--- config.mk ---
export PLATFORM = asap7
export DESIGN_NAME = reset_ctrl
export DESIGN_NICKNAME = d
export VERILOG_FILES = /design/src/rtl/reset_ctrl.sv
export SDC_FILE = /design/constraint.sdc
export NUM_CORES = 1
export LEC_CHECK = 0
export BUFFER_PORTS_ARGS = -buffer_cell BUFx2_ASAP7_75t_R
export CELL_PAD_IN_SITES_DETAIL_PLACEMENT = 1
export CELL_PAD_IN_SITES_GLOBAL_PLACEMENT = 2
export CORE_MARGIN = 0.75
export CORE_UTILIZATION = 30
export CORNER = TC
export DETAILED_ROUTE_END_ITERATION = 12
export PLACE_DENSITY = 0.71
export SYNTH_ARGS = -nofsm -noshare
export SYNTH_HDL_FRONTEND = slang
export SYNTH_SLANG_ARGS = --single-unit
--- constraint.sdc ---
# times in ps, capacitances in fF
create_clock -name clk -period 240 [get_ports clk]
set_input_delay 24 -clock clk [delete_from_list [all_inputs] [get_ports clk]]
set_output_delay 24 -clock clk [all_outputs]
set_load 5 [all_outputs]
--- src/rtl/reset_ctrl.sv ---
// Board reset controller: merges watchdog bites, a debounced button and CSR soft
// resets into a stretched active-low board reset with sticky cause and recovery flag.
module reset_ctrl #(
    parameter logic [4:0] BASE_ADDR    = 5'h0,
    parameter logic [7:0] PULSE_TICKS  = 8'd100,
    parameter logic [3:0] BTN_DEBOUNCE = 4'd8,
    parameter logic [7:0] SOFT_KEY     = 8'hA5,
    parameter logic [7:0] SOFT_KEY_REC = 8'hA7
) (
    input  logic       clk,
    input  logic       rst,
    input  logic       ce,
    input  logic       pwr_is_off,
    input  logic [4:0] csr_a,
    input  logic [7:0] csr_di,
    input  logic       csr_we,
    output logic [7:0] csr_do,
    input  logic [1:0] wdt_strobe,
    input  logic       force_recovery_mode,
    input  logic       btn_n,
    output logic       rst_out_n,
    output logic       recovery
);

    typedef enum logic [1:0] {
        ST_IDLE     = 2'd0,
        ST_ASSERT   = 2'd1,
        ST_WAIT_REL = 2'd2
    } state_t;

    localparam logic [4:0] CTRL_ADDR = BASE_ADDR + 5'd1;
    localparam logic [4:0] CAUSE_RST = 5'b10000;

    state_t     state_reg;
    logic [7:0] pulse_cnt_reg;
    logic       btn_db_reg;
    logic [3:0] db_cnt_reg;
    logic [4:0] cause_reg;
    logic       recovery_reg;
    logic       rst_out_n_reg;

    logic       sel_cause;
    logic       sel_ctrl;
    logic       soft_norm;
    logic       soft_rec;
    logic       soft_trig;
    logic       db_differ;
    logic       db_done;
    logic       btn_press;
    logic [4:0] cause_set;
    logic [4:0] cause_clr;
    logic       any_trig;
    logic       rec_req;

    assign sel_cause = (csr_a == BASE_ADDR);
    assign sel_ctrl  = (csr_a == CTRL_ADDR);
    assign soft_norm = csr_we & sel_ctrl & (csr_di == SOFT_KEY);
    assign soft_rec  = csr_we & sel_ctrl & (csr_di == SOFT_KEY_REC);
    assign soft_trig = soft_norm | soft_rec;

    assign db_differ = (btn_n != btn_db_reg);
    assign db_done   = ({1'b0, db_cnt_reg} + 5'd1) >= {1'b0, BTN_DEBOUNCE};
    // Press edge: the debounced level is about to flip from released to pressed.
    assign btn_press = ce & db_differ & db_done & btn_db_reg;

    // With board power off only the por cause is recorded and no trigger fires.
    assign cause_set = pwr_is_off ? 5'b10000 : {1'b0, soft_trig, btn_press, wdt_strobe};
    assign cause_clr = (csr_we & sel_cause) ? csr_di[4:0] : 5'b0;
    assign any_trig  = ~pwr_is_off & (|cause_set[3:0]);
    assign rec_req   = wdt_strobe[1] | force_recovery_mode | soft_rec;

    always_ff @(posedge clk) begin
        if (rst) begin
            btn_db_reg <= 1'b1;
            db_cnt_reg <= 4'd0;
        end else if (ce) begin
            if (db_differ) begin
                if (db_done) begin
                    btn_db_reg <= btn_n;
                    db_cnt_reg <= 4'd0;
                end else begin
                    db_cnt_reg <= db_cnt_reg + 4'd1;
                end
            end else begin
                db_cnt_reg <= 4'd0;
            end
        end
    end

    genvar gi;
    generate
        for (gi = 0; gi < 5; gi++) begin : g_cause
            // A set in the same cycle as a W1C clear wins.
            always_ff @(posedge clk) begin
                if (rst) begin
                    cause_reg[gi] <= CAUSE_RST[gi];
                end else begin
                    cause_reg[gi] <= cause_set[gi] | (cause_reg[gi] & ~cause_clr[gi]);
                end
            end
        end
    endgenerate

    always_ff @(posedge clk) begin
        if (rst) begin
            recovery_reg <= 1'b0;
        end else if (any_trig) begin
            recovery_reg <= rec_req;
        end
    end

    always_ff @(posedge clk) begin
        if (rst || pwr_is_off || any_trig) begin
            state_reg     <= ST_ASSERT;
            pulse_cnt_reg <= PULSE_TICKS;
            rst_out_n_reg <= 1'b0;
        end else begin
            case (state_reg)
                ST_ASSERT: begin
                    rst_out_n_reg <= 1'b0;
                    if (pulse_cnt_reg == 8'd0) begin
                        state_reg <= ST_WAIT_REL;
                    end else if (ce) begin
                        pulse_cnt_reg <= pulse_cnt_reg - 8'd1;
                        if (pulse_cnt_reg == 8'd1) begin
                            state_reg <= ST_WAIT_REL;
                        end
                    end
                end
                ST_WAIT_REL: begin
                    if (btn_db_reg) begin
                        state_reg     <= ST_IDLE;
                        rst_out_n_reg <= 1'b1;
                    end else begin
                        rst_out_n_reg <= 1'b0;
                    end
                end
                default: begin
                    state_reg     <= ST_IDLE;
                    rst_out_n_reg <= 1'b1;
                end
            endcase
        end
    end

    always_comb begin
        csr_do = 8'h00;
        if (sel_cause) begin
            csr_do = {3'b000, cause_reg};
        end else if (sel_ctrl) begin
            csr_do = {7'b0, recovery_reg};
        end
    end

    assign rst_out_n = rst_out_n_reg;
    assign recovery  = recovery_reg;

endmodule

# After elaboration in Yosys (flattened, before gate mapping)
# Cells that the tools add are included.
[totals]
input_bits = 22
register_bits = 22
[op_classes]
bitwise_logic = 28
n_eq_ne = 10
n_mux = 13
reduce_logical = 8
order_cmp = 1
add_sub_neg = 3
[ops]
columns = ["operator", "n"]
rows = [
  ["8-bit equality test (second input constant)", 2],
  ["5-bit 2-to-1 mux", 3],
  ["1-bit AND", 13],
  ["3-bit AND reduction", 3],
  ["8-bit by 1-bit equality test with 1-bit output (second input constant)", 1],
  ["8-bit logical NOT", 1],
  ["2-bit 2-to-1 mux", 4],
  ["4-bit 2-to-1 mux", 2],
  ["1-bit OR", 8],
  ["8-bit by 1-bit subtractor with 8-bit output (second input constant)", 1],
  ["1-bit NOT", 7],
  ["3-bit != test (second input constant)", 2],
  ["4-bit by 1-bit adder with 5-bit output (second input constant)", 1],
  ["5-bit by 1-bit equality test with 1-bit output (second input constant)", 1],
  ["5-bit by 4-bit >= comparator with 1-bit output (second input constant)", 1],
  ["5-bit logical NOT", 1],
  ["4-bit by 1-bit adder with 4-bit output (second input constant)", 1],
  ["2-bit one-hot mux with 2 select lines", 1],
  ["4-bit OR reduction", 1],
  ["2-bit by 1-bit equality test with 1-bit output (second input constant)", 1],
  ["2-bit equality test (second input constant)", 1],
  ["1-bit logical OR", 2],
  ["1-bit 2-to-1 mux", 2],
  ["2-bit != test (second input constant)", 1],
  ["2 further kinds", 2],
]

# Logic depth before layout (Yosys ltp)
# Gate-level depths: netlist of the first run.
[depth]
depth_word = 8
depth_mapped = 5
depth_no_buf = 4

# Worst setup path after synthesis of the first run
# Ideal clock, no wire load.
[synth_timing]
kind = "reg-to-reg"
startpoint = "register pulse_cnt_reg[4]"
endpoint = "register state_reg[1]"
path_stages_with_launch = 5
t_arrival_ps = 205.9
synth_period_minus_slack_ps = 226.5
slack_ps = 13.5
path_cell_list = "DFFHQNx1 > AND4x1 > AND4x1 > AO21x1 > AND4x2"
[synth_between]
elab_chain_len = 3
[synth_rtl]
columns = ["element", "line", "rtl"]
rows = [
  ["from (decl)", "35", "logic [7:0] pulse_cnt_reg;"],
  ["from (signal assigned)", "124", "pulse_cnt_reg <= pulse_cnt_reg - 8'd1;"],
  ["8-bit by 1-bit equality test with 1-bit output / 8-bit logical NOT (equally long branches)", "125, 121", ""],
  ["3-bit != test (no source line) / 2-bit 2-to-1 mux (equally long branches)", "--", ""],
  ["3-bit AND reduction (no source line) / 2-bit one-hot mux with 2 select lines (equally long branches)", "--", ""],
  ["to (signal assigned)", "122", "state_reg <= ST_WAIT_REL;"],
  ["to (signal assigned)", "126", "state_reg <= ST_WAIT_REL;"],
  ["to (signal assigned)", "132", "state_reg <= ST_IDLE;"],
  ["to (decl)", "34", "state_t state_reg;"],
]
# Several ways; a longest one is shown, not always the timed one.
# A chain may end at the register's enable or synchronous reset.

# Worst setup path in the final report of the first run
[layout_timing]
startpoint = "register db_cnt_reg[2]"
endpoint = "register pulse_cnt_reg[3]"
[layout_between]
elab_chain_len = 8
[layout_rtl]
columns = ["element", "line", "rtl"]
rows = [
  ["from (decl)", "37", "logic [3:0] db_cnt_reg;"],
  ["from (signal assigned)", "82", "db_cnt_reg <= db_cnt_reg + 4'd1;"],
  ["4-bit by 1-bit adder with 5-bit output", "62", "assign db_done = ({1'b0, db_cnt_reg} + 5'd1) >= {1'b0, BTN_DEBOUNCE};"],
  ["5-bit by 4-bit >= comparator with 1-bit output", "62", ""],
  ["1-bit AND (2 in series)", "64", "assign btn_press = ce & db_differ & db_done & btn_db_reg;"],
  ["5-bit 2-to-1 mux", "67", "assign cause_set = pwr_is_off ? 5'b10000 : {1'b0, soft_trig, btn_press, wdt_strobe};"],
  ["4-bit OR reduction", "69", "assign any_trig = ~pwr_is_off & (|cause_set[3:0]);"],
  ["1-bit AND", "69", ""],
  ["1-bit logical OR", "113", "if (rst || pwr_is_off || any_trig) begin"],
]
# No other way between the ends.

==> impl_metrics.ini, run 1 <==
[power_and_ir_drop]
sw_frac_of_total_pct = 28.3
pwr-share-clk_pct = 25.3
leakagePower_nw = 18.4
power-per-cell-area_nw_per_um2 = 8420
p_comb_share_pct = 18.9
vdd_ir_drop_max_v = 0.00159
share_seq_of_total_power_pct = 55.7
net-switching-power_mw = 0.0547
internal_power_mw = 0.139

[yosys]
number_of_warnings_issued_by_yosys = 1
synth_cells = 138
synth_cell_type_count = 32
dominantRegCellSynth = DFFHQNx1
postSynthRegisterBits = 21
post_synth_instance_area_sq_um = 18.3
syn_avg_cell_area_sq_um = 0.133
synthArstFlopShare_pct = 0
synth_largest_type_area_fraction_pct = 33.4
synth_top_cell_by_area = DFFHQNx1
synth.top_cells.by_area = DFFHQNx1 33%, NAND2x1 5.7%, AOI21x1 4.5%
synth.yosys.seq_area_share_pct = 33.4

[timing]
timing.clock.skew_ps = 4.28
setup_violations = 0
tightestPinTransition_ps = 81.8
slew-limit-headroom_pct = 74.4
timing.final.hold_violations = 0
fin_crit_sh_pct = 95.2
layout_min_cycle_time_ps = 228
hold_slack_ps = 3.83
clock.fmax_mhz = 4380
rsz0062_at_grt = false
final_slew_violations = 0
final.setup.tns_ps = 0

[critical_path]
critical_path.slowest_cell = DFFHQNx1
required_ps = 287
cp_slowest_stage_delay_ps = 65
r2r-start = db_cnt_reg[2]
timing.setup.critical_path_class = register to register
worst_r2r_endpoint = pulse_cnt_reg[3]
worst_r2r_path_depth = 4
timing.critical_path.from_type = register
critical_path_arrival_ps = 276
critPathMaxFanout = 7
worstPathCellList = INVx1, AND5x1, AOI211x1, OA211x2
setup.reg_to_reg.worst_slack_ps = 12
timing.critical_path.to_type = register

[floorplan]
die_area_sq_um = 86.8
floorplan.initialDensity_pct = 31.2
core_sq_um = 58.8
fp.dieH_um = 9.32
die-width_um = 9.32
top_level_ports = 32
rows = 28

[global_route]
groute.usage.overall_pct = 5.62
maximum_number_of_pins_on_one_net_before_global_route_repair = 12
first_global_vias = 1460
grt_pass1_wl_um = 621
globalRoute.totalOverflow = 0

[detailed_routing]
wl_per_cell_um = 1.60
wl_final_um = 377
vias = 1362
post-route-drc-count = 0
first_pass_iteration_count_of_the_detailed_router = 2
avg_vias_per_cell = 5.80
post_route_ant_nets = 0
drt_iter0_drc = 2

[clock_tree]
clk_pin_slew_worst_paths_ps = 36
cts_made_buffers = 3
cts.sinks = 21
cts_max_path_buffers = 2
clock-root-buffer = BUFx2
cts_max_level = 1
cts.repair_timing.setup_buffer_count = 0
cts_tree = done
worst_skew_pair.late_latency_ps = 48

[cells_and_area]
antenna-diode-count = 0
max_ffs_per_register = 8
area_growth_syn_to_layout_pct = 25.3
fillers = 375
post_route_cells_drive_above_1_share_pct = 41.9
design.final.nets = 202
final_util_pct = 39.1
area.sequential_sq_um = 6.12
multi_input_comb_area_sq_um = 11.1
postLayoutCellArea_sq_um = 23.0

[placement]
numPortBuffers = 28
detailed_place.area_sq_um = 22.2
gpl.final_weighted_congestion = 0.506
dp.final_hpwl_um = 320

[status]
result_of_the_run = finished, final reports clean

[worst_hold_path]
class_of_the_tightest_hold_or_removal_check = input port to register
min_delay_endpoint = recovery
timing.hold.worst_path_depth = 3
worstHoldStart = wdt_strobe[1]

[flow_run]
cap_violations = 0
[worst max path at each step]
stage / to / cells past startpoint / from / slack, ps
2_1_floorplan: state_reg[1] / 4 / pulse_cnt_reg[4] / 13
3_3_place_gp: pulse_cnt_reg[3] / 4 / db_cnt_reg[2] / 17
3_5_place_dp: pulse_cnt_reg[3] / 4 / db_cnt_reg[2] / 16
4_1_cts: pulse_cnt_reg[3] / 4 / db_cnt_reg[2] / 11
5_1_grt: pulse_cnt_reg[3] / 4 / db_cnt_reg[2] / 1
6_report: pulse_cnt_reg[3] / 4 / db_cnt_reg[2] / 12
[kinds of logic (layout without fill, tap and decap cells)]
kind of cell           after synthesis  in the layout  share of synthesized area (%)
buffers and inverters               21             60                           5.73
other                                1              3                          0.239
flip-flops                          21             21                           33.4
AND/OR/NAND/NOR                     64             64                           37.0
AO/OA/AOI/OAI                       29             29                           21.9
XOR/XNOR                             2              2                           1.75
[critical path: cells and delay by family, from the launching register on]
kind	cells	cell delay, ps
buffers and inverters	1	13
DFF	1	65
and+or+nand+nor	1	52
AOI/OAI and AO/OA	2	96
[cells in the mapped netlist (2+ instances only)]
library cell and instances:
AO21x1 5, AND4x1 5, OR3x1 7, AND5x1 4, AND4x2 4, AOI21x1 7, AND5x2 2, OR2x2 5
AO211x2 3, OA211x2 2, NAND2x1 12, DFFHQNx1 21, AND3x1 2, OAI21x1 2, AND2x2 4, NOR2x1 8
BUFx2 4, OA21x2 4, NOR2x2 2, NOR3x1 2, AOI211x1 3, INVx1 16, OR4x1 5
[cells in the final DEF, fill, tap and decap left out, types with 3 or more instances in the layout]
| master | count |
|---|---|
| AND2x2 | 4 |
| TIELOx1 | 3 |
| OR4x1 | 5 |
| AND5x1 | 4 |
| NOR2x1 | 8 |
| AOI211x1 | 3 |
| DFFHQNx1 | 21 |
| OA21x2 | 4 |
| AOI21x1 | 7 |
| NAND2x1 | 12 |
| AO21x1 | 5 |
| OR2x2 | 5 |
| BUFx2 | 38 |
| AND4x2 | 4 |
| AO211x2 | 3 |
| BUFx3 | 5 |
| INVx1 | 16 |
| OR3x1 | 7 |
| AND4x1 | 5 |
[area by class of cell]
type / instances / share of cell area, %
multi-input combinational: 95 / 48.4
sequential: 21 / 26.7
timing repair buffer: 39 / 12.7
tap: 56 / 7.11
inverter: 17 / 3.30
clock buffer: 4 / 1.27
tie: 3 / 0.571
[power groups by stage]
| stage | registers (mW) | logic, mW | clock network [mW] |
|---|---|---|---|
| 5_1_grt | 0.108 | 0.0385 | 0.0540 |
| 6_report | 0.108 | 0.0366 | 0.0490 |
| 3_5_place_dp | 0.112 | 0.0354 | 0 |
| 4_1_cts | 0.108 | 0.0360 | 0.0511 |
| 3_3_place_gp | 0.112 | 0.0350 | 0 |
| 2_1_floorplan | 0.113 | 0.0224 | 0 |
[stage by stage]
step | worst slack, ps | std cells | power (mW)
5_1_grt | 1.49 | 235 | 0.200
2_1_floorplan | 13.5 | 140 | 0.135
4_1_cts | 11.1 | 232 | 0.195
3_5_place_dp | 16.3 | 225 | 0.148
3_3_place_gp | 17.3 | 225 | 0.147
6_report | 11.6 | 235 | 0.193
[routing by layer]
| metal | vias to the layer above | wire length [um] | part of all wire (%) | track usage, % |
|---|---|---|---|---|
| M1 | 569 | - | - | - |
| M4 | 20 | 28 | 7.4 | 3.14 |
| M2 | 722 | 142 | 38 | 9.96 |
| M7 | - | 0 | 0 | 0 |
| M6 | 0 | 0 | 0 | 0 |
| M5 | 0 | 15 | 4.0 | 1.97 |
| M3 | 51 | 191 | 51 | 12.2 |
[what timing repair did]
item	in CTS	in global routing
hold buffers	3	3
gates resized for setup	0	0
hold endpoints to repair	3	3
No activity file was read; power rests on OpenSTA's default activity.
==> run 2: changes to the inputs <==
Clock period 240 ps to 250 ps, I/O delays scaled along.
==> impl_metrics.ini, run 2 (synthesis gave the netlist of run 1 again) <==
[status]
result_of_the_run = finished, final reports clean

[critical_path]
cp_slowest_stage_delay_ps = 68
timing.critical_path.from_type = register
cp.buffers_inverters = 1
required_ps = 301
critical_path_arrival_ps = 283
critical_path.slowest_cell = DFFHQNx1
worstPathCellList = INVx1, AND5x1, AOI211x1, OA211x2
critPathMaxFanout = 7
timing.critical_path.to_type = register
kind_of_cell_adding_the_most_delay_to_the_critical_path = compound AO/OA/AOI/OAI gates
timing.setup.critical_path_class = register to register

[detailed_routing]
post-route-drc-count = 0
avg_vias_per_cell = 5.91
post_route_ant_nets = 0
vias = 1366
wl_final_um = 385
first_pass_iteration_count_of_the_detailed_router = 3
drt_iter0_drc = 7
wl_per_cell_um = 1.67

[cells_and_area]
final_util_pct = 38.8
area_growth_syn_to_layout_pct = 24.3
final_cell_mix = 34 x BUFx2, 21 x DFFHQNx1, 16 x INVx1
most_common_cell_after_layout_fill_and_taps_aside = BUFx2
design.final.nets = 198
finalNonFillerCells = 231
antenna-diode-count = 0
post_route_cells_drive_above_1_share_pct = 40.6
max_ffs_per_register = 8

[floorplan]
core_sq_um = 58.8
floorplan.initialDensity_pct = 31.2
die_area_sq_um = 86.8
top_level_ports = 32
fp.dieH_um = 9.32
rows = 28
die-width_um = 9.32

[clock_tree]
cts_tree = done
cts_max_level = 1
postCtsHoldBufs = 1
clk_pin_slew_worst_paths_ps = 38
worst_skew_pair.late_latency_ps = 50
cts.sinks = 21
cts-resized-gates = 0
clock-root-buffer = BUFx2
cts_made_buffers = 3
cts.repair_timing.setup_buffer_count = 0
cts_max_path_buffers = 2

[timing]
timing.final.hold_violations = 0
rsz0062_at_grt = false
final.setup.tns_ps = 0
timing.clock.skew_ps = 5.01
fin_crit_sh_pct = 92.8
tightestPinTransition_ps = 83.6
setup_violations = 0
clock.fmax_mhz = 4310
final_slew_violations = 0
hold_slack_ps = 1.29
slew-limit-headroom_pct = 73.9
layout_min_cycle_time_ps = 232

[placement]
numPortBuffers = 28
gpl.final_weighted_congestion = 0.521
dpl.cell_count = 224
dp.final_hpwl_um = 321

[power_and_ir_drop]
leakagePower_nw = 18.2
power-per-cell-area_nw_per_um2 = 8800
vdd_ir_drop_max_v = 0.00187
total_power_mw = 0.201

[global_route]
groute.usage.overall_pct = 5.73
first_global_vias = 1503
grt_pass1_wl_um = 645
maximum_number_of_pins_on_one_net_before_global_route_repair = 13
globalRoute.totalOverflow = 0

[flow_run]
cap_violations = 0

[worst_hold_path]
class_of_the_tightest_hold_or_removal_check = input port to register
## run 2: cell count changes in the layout (fill, tap and decap cells not counted), sizes merged
cell  before  now
BUF       43   39
## run 2: report_power, final
| part | total, mW | switching [mW] | internal [mW] |
|---|---|---|---|
| clock network | 0.0625 | 0.0333 | 0.0292 |
| registers | 0.103 | 0.00218 | 0.101 |
| logic | 0.0347 | 0.0196 | 0.0151 |
| total | 0.201 | 0.0551 | 0.145 |
## run 2: worst reg2reg max path: cells and delay by family, from the launching register on
kind	cells	stage delay, ps
AOI/OAI and AO/OA	2	98
buffers and inverters	1	18
DFF	1	68
and+or+nand+nor	1	50
## run 2: final cells by class
cell class / count / area (sq um)
Clock buffer: 4 / 0.423
Sequential cell: 21 / 6.12
Timing Repair Buffer: 35 / 2.61
Inverter: 17 / 0.758
Tap cell: 56 / 1.63
Tie cell: 3 / 0.131
Fill cell: 375 / 36.0
Multi-Input combinational cell: 95 / 11.1
## run 2: metrics by stage
stage,cell area [sq um],setup WS (ps)
floorplan,18.4,23.5
global placement,22.1,22.4
detailed placement,22.1,17.9
CTS,22.6,18.0
global route,22.8,9.68
finish,22.8,18.0
## run 2: worst paths after layout
path,start,to,slack (ps),cells past startpoint
setup reg to reg,btn_db_reg,pulse_cnt_reg[1],18,4
hold reg to reg,pulse_cnt_reg[7],pulse_cnt_reg[7],64,2
setup / recovery,btn_db_reg,pulse_cnt_reg[1],18,4
hold / removal,force_recovery_mode,recovery,1,3
## run 2: per-layer routing
layer  vias to the layer above  track usage [%]  routed length (um)
M1                         561                -                   -
M7                           -                0                   0
M4                          15             2.86                  25
M2                         733             11.2                 151
M5                           0             1.57                  12
M6                           0                0                   0
M3                          57             12.1                 195
==> run 3: changes to the inputs <==
Settings changed: BUFFER_PORTS_ARGS -buffer_cell BUFx2_ASAP7_75t_R to not set, DONT_BUFFER_PORTS set to 1, PLACE_DENSITY 0.71 to 0.64.
==> impl_metrics.ini, run 3 (synthesis gave the netlist of run 1 again) <==
[cells_and_area]
antenna-diode-count = 0
final_cell_mix = 21 x DFFHQNx1, 20 x BUFx2, 16 x INVx1
design.final.nets = 185
post_route_cells_drive_above_1_share_pct = 35.8
area_growth_syn_to_layout_pct = 19.3
max_ffs_per_register = 8
most_common_cell_after_layout_fill_and_taps_aside = DFFHQNx1
fillers = 359

[timing]
timing.clock.skew_ps = 5.36
fin_crit_sh_pct = 90.8
clock.fmax_mhz = 4400
layout_min_cycle_time_ps = 227
final_slew_violations = 0
slew-limit-headroom_pct = 74.3
rsz0062_at_grt = false
timing.final.hold_violations = 0
setup_violations = 0
hold_slack_ps = 2.02
tightestPinTransition_ps = 82.4
final.setup.tns_ps = 0

[clock_tree]
cts.repair_timing.setup_buffer_count = 0
cts_max_path_buffers = 2
cts_max_level = 1
clock-root-buffer = BUFx2
postCtsHoldBufs = 16
cts.sinks = 21
cts-resized-gates = 0
cts_tree = done
worst_skew_pair.late_latency_ps = 49
clk_pin_slew_worst_paths_ps = 41
cts_made_buffers = 3

[critical_path]
critPathMaxFanout = 7
timing.critical_path.from_type = register
crit_start = db_cnt_reg[2]
kind_of_cell_adding_the_most_delay_to_the_critical_path = compound AO/OA/AOI/OAI gates
timing.setup.critical_path_class = register to register
worstPathCellList = INVx1, AND5x1, AOI211x1, OA211x2
cp.buffers_inverters = 1
timing.critical_path.to_type = register
critical_path.slowest_cell = DFFHQNx1
critical_path_arrival_ps = 280
cp_slowest_stage_delay_ps = 66
required_ps = 303
r2r-start = db_cnt_reg[2]

[floorplan]
die-width_um = 9.32
core_sq_um = 58.8
rows = 28
fp.dieH_um = 9.32
top_level_ports = 32
floorplan.initialDensity_pct = 31.2
die_area_sq_um = 86.8

[detailed_routing]
vias = 1313
wl_per_cell_um = 1.78
wl_final_um = 388
avg_vias_per_cell = 6.02
first_pass_iteration_count_of_the_detailed_router = 3
drt_iter0_drc = 25
post_route_ant_nets = 0
post-route-drc-count = 0

[power_and_ir_drop]
power-per-cell-area_nw_per_um2 = 8920
vdd_ir_drop_max_v = 0.00165
leakagePower_nw = 17.3
total_power_mw = 0.195

[status]
result_of_the_run = finished, final reports clean

[flow_run]
cap_violations = 0

[global_route]
grt_pass1_wl_um = 642
groute.usage.overall_pct = 5.76
globalRoute.totalOverflow = 0
first_global_vias = 1417
maximum_number_of_pins_on_one_net_before_global_route_repair = 13

[worst_hold_path]
worstHoldStart = csr_di[4]
class_of_the_tightest_hold_or_removal_check = input port to register

[placement]
gpl.final_weighted_congestion = 0.546
dp.final_hpwl_um = 309
numPortBuffers = 0
run 3: per-stage QoR:
stage | std cells | utilization (%) | worst slack [ps] | area [sq um]
finish | 218 | 37.2 | 23.0 | 21.9
global route | 218 | 37.2 | 14.4 | 21.9
CTS | 217 | 37.1 | 22.5 | 21.8
detailed placement | 197 | 34.4 | 24.1 | 20.2
global placement | 197 | 34.4 | 27.5 | 20.2
floorplan | 140 | - | 23.5 | 18.4
run 3: routing by layer:
layer / global-route usage, % / vias to the layer above / wire, um
M7: 0 / - / 0
M6: 0 / 0 / 0
M5: 1.87 / 0 / 15
M4: 2.25 / 21 / 26
M3: 12.8 / 54 / 200
M2: 10.9 / 703 / 145
M1: - / 535 / -
run 3: tightest hold or removal path, stage by stage:
cell and delay [ps]:
BUFx2 14, AOI21x1 8, OR2x2 22
run 3: cell type report:
| type | instances | area [sq um] | share of cell area, % |
|---|---|---|---|
| clock buffer | 4 | 0.423 | 1.93 |
| inverter | 17 | 0.758 | 3.47 |
| multi-input combinational | 95 | 11.1 | 50.8 |
| sequential | 21 | 6.12 | 28.0 |
| tap | 56 | 1.63 | 7.47 |
| tie | 3 | 0.131 | 0.600 |
| timing repair buffer | 22 | 1.68 | 7.67 |
run 3: worst paths after layout:
path / endpoint / slack, ps / depth (start not counted)
worst min register to register: pulse_cnt_reg[7] / 67 / 2
worst max-delay path: pulse_cnt_reg[3] / 23 / 4
worst max register to register: pulse_cnt_reg[3] / 23 / 4
worst min-delay path: cause_reg[4] / 2 / 3
run 3: where the power goes:
group | leakage [nW] | switching, mW | internal, mW | total (mW)
clock | 0.512 | 0.0325 | 0.0292 | 0.0616
sequential | 4.59 | 0.00222 | 0.101 | 0.103
combinational | 12.2 | 0.0167 | 0.0131 | 0.0298
total | 17.3 | 0.0514 | 0.143 | 0.195
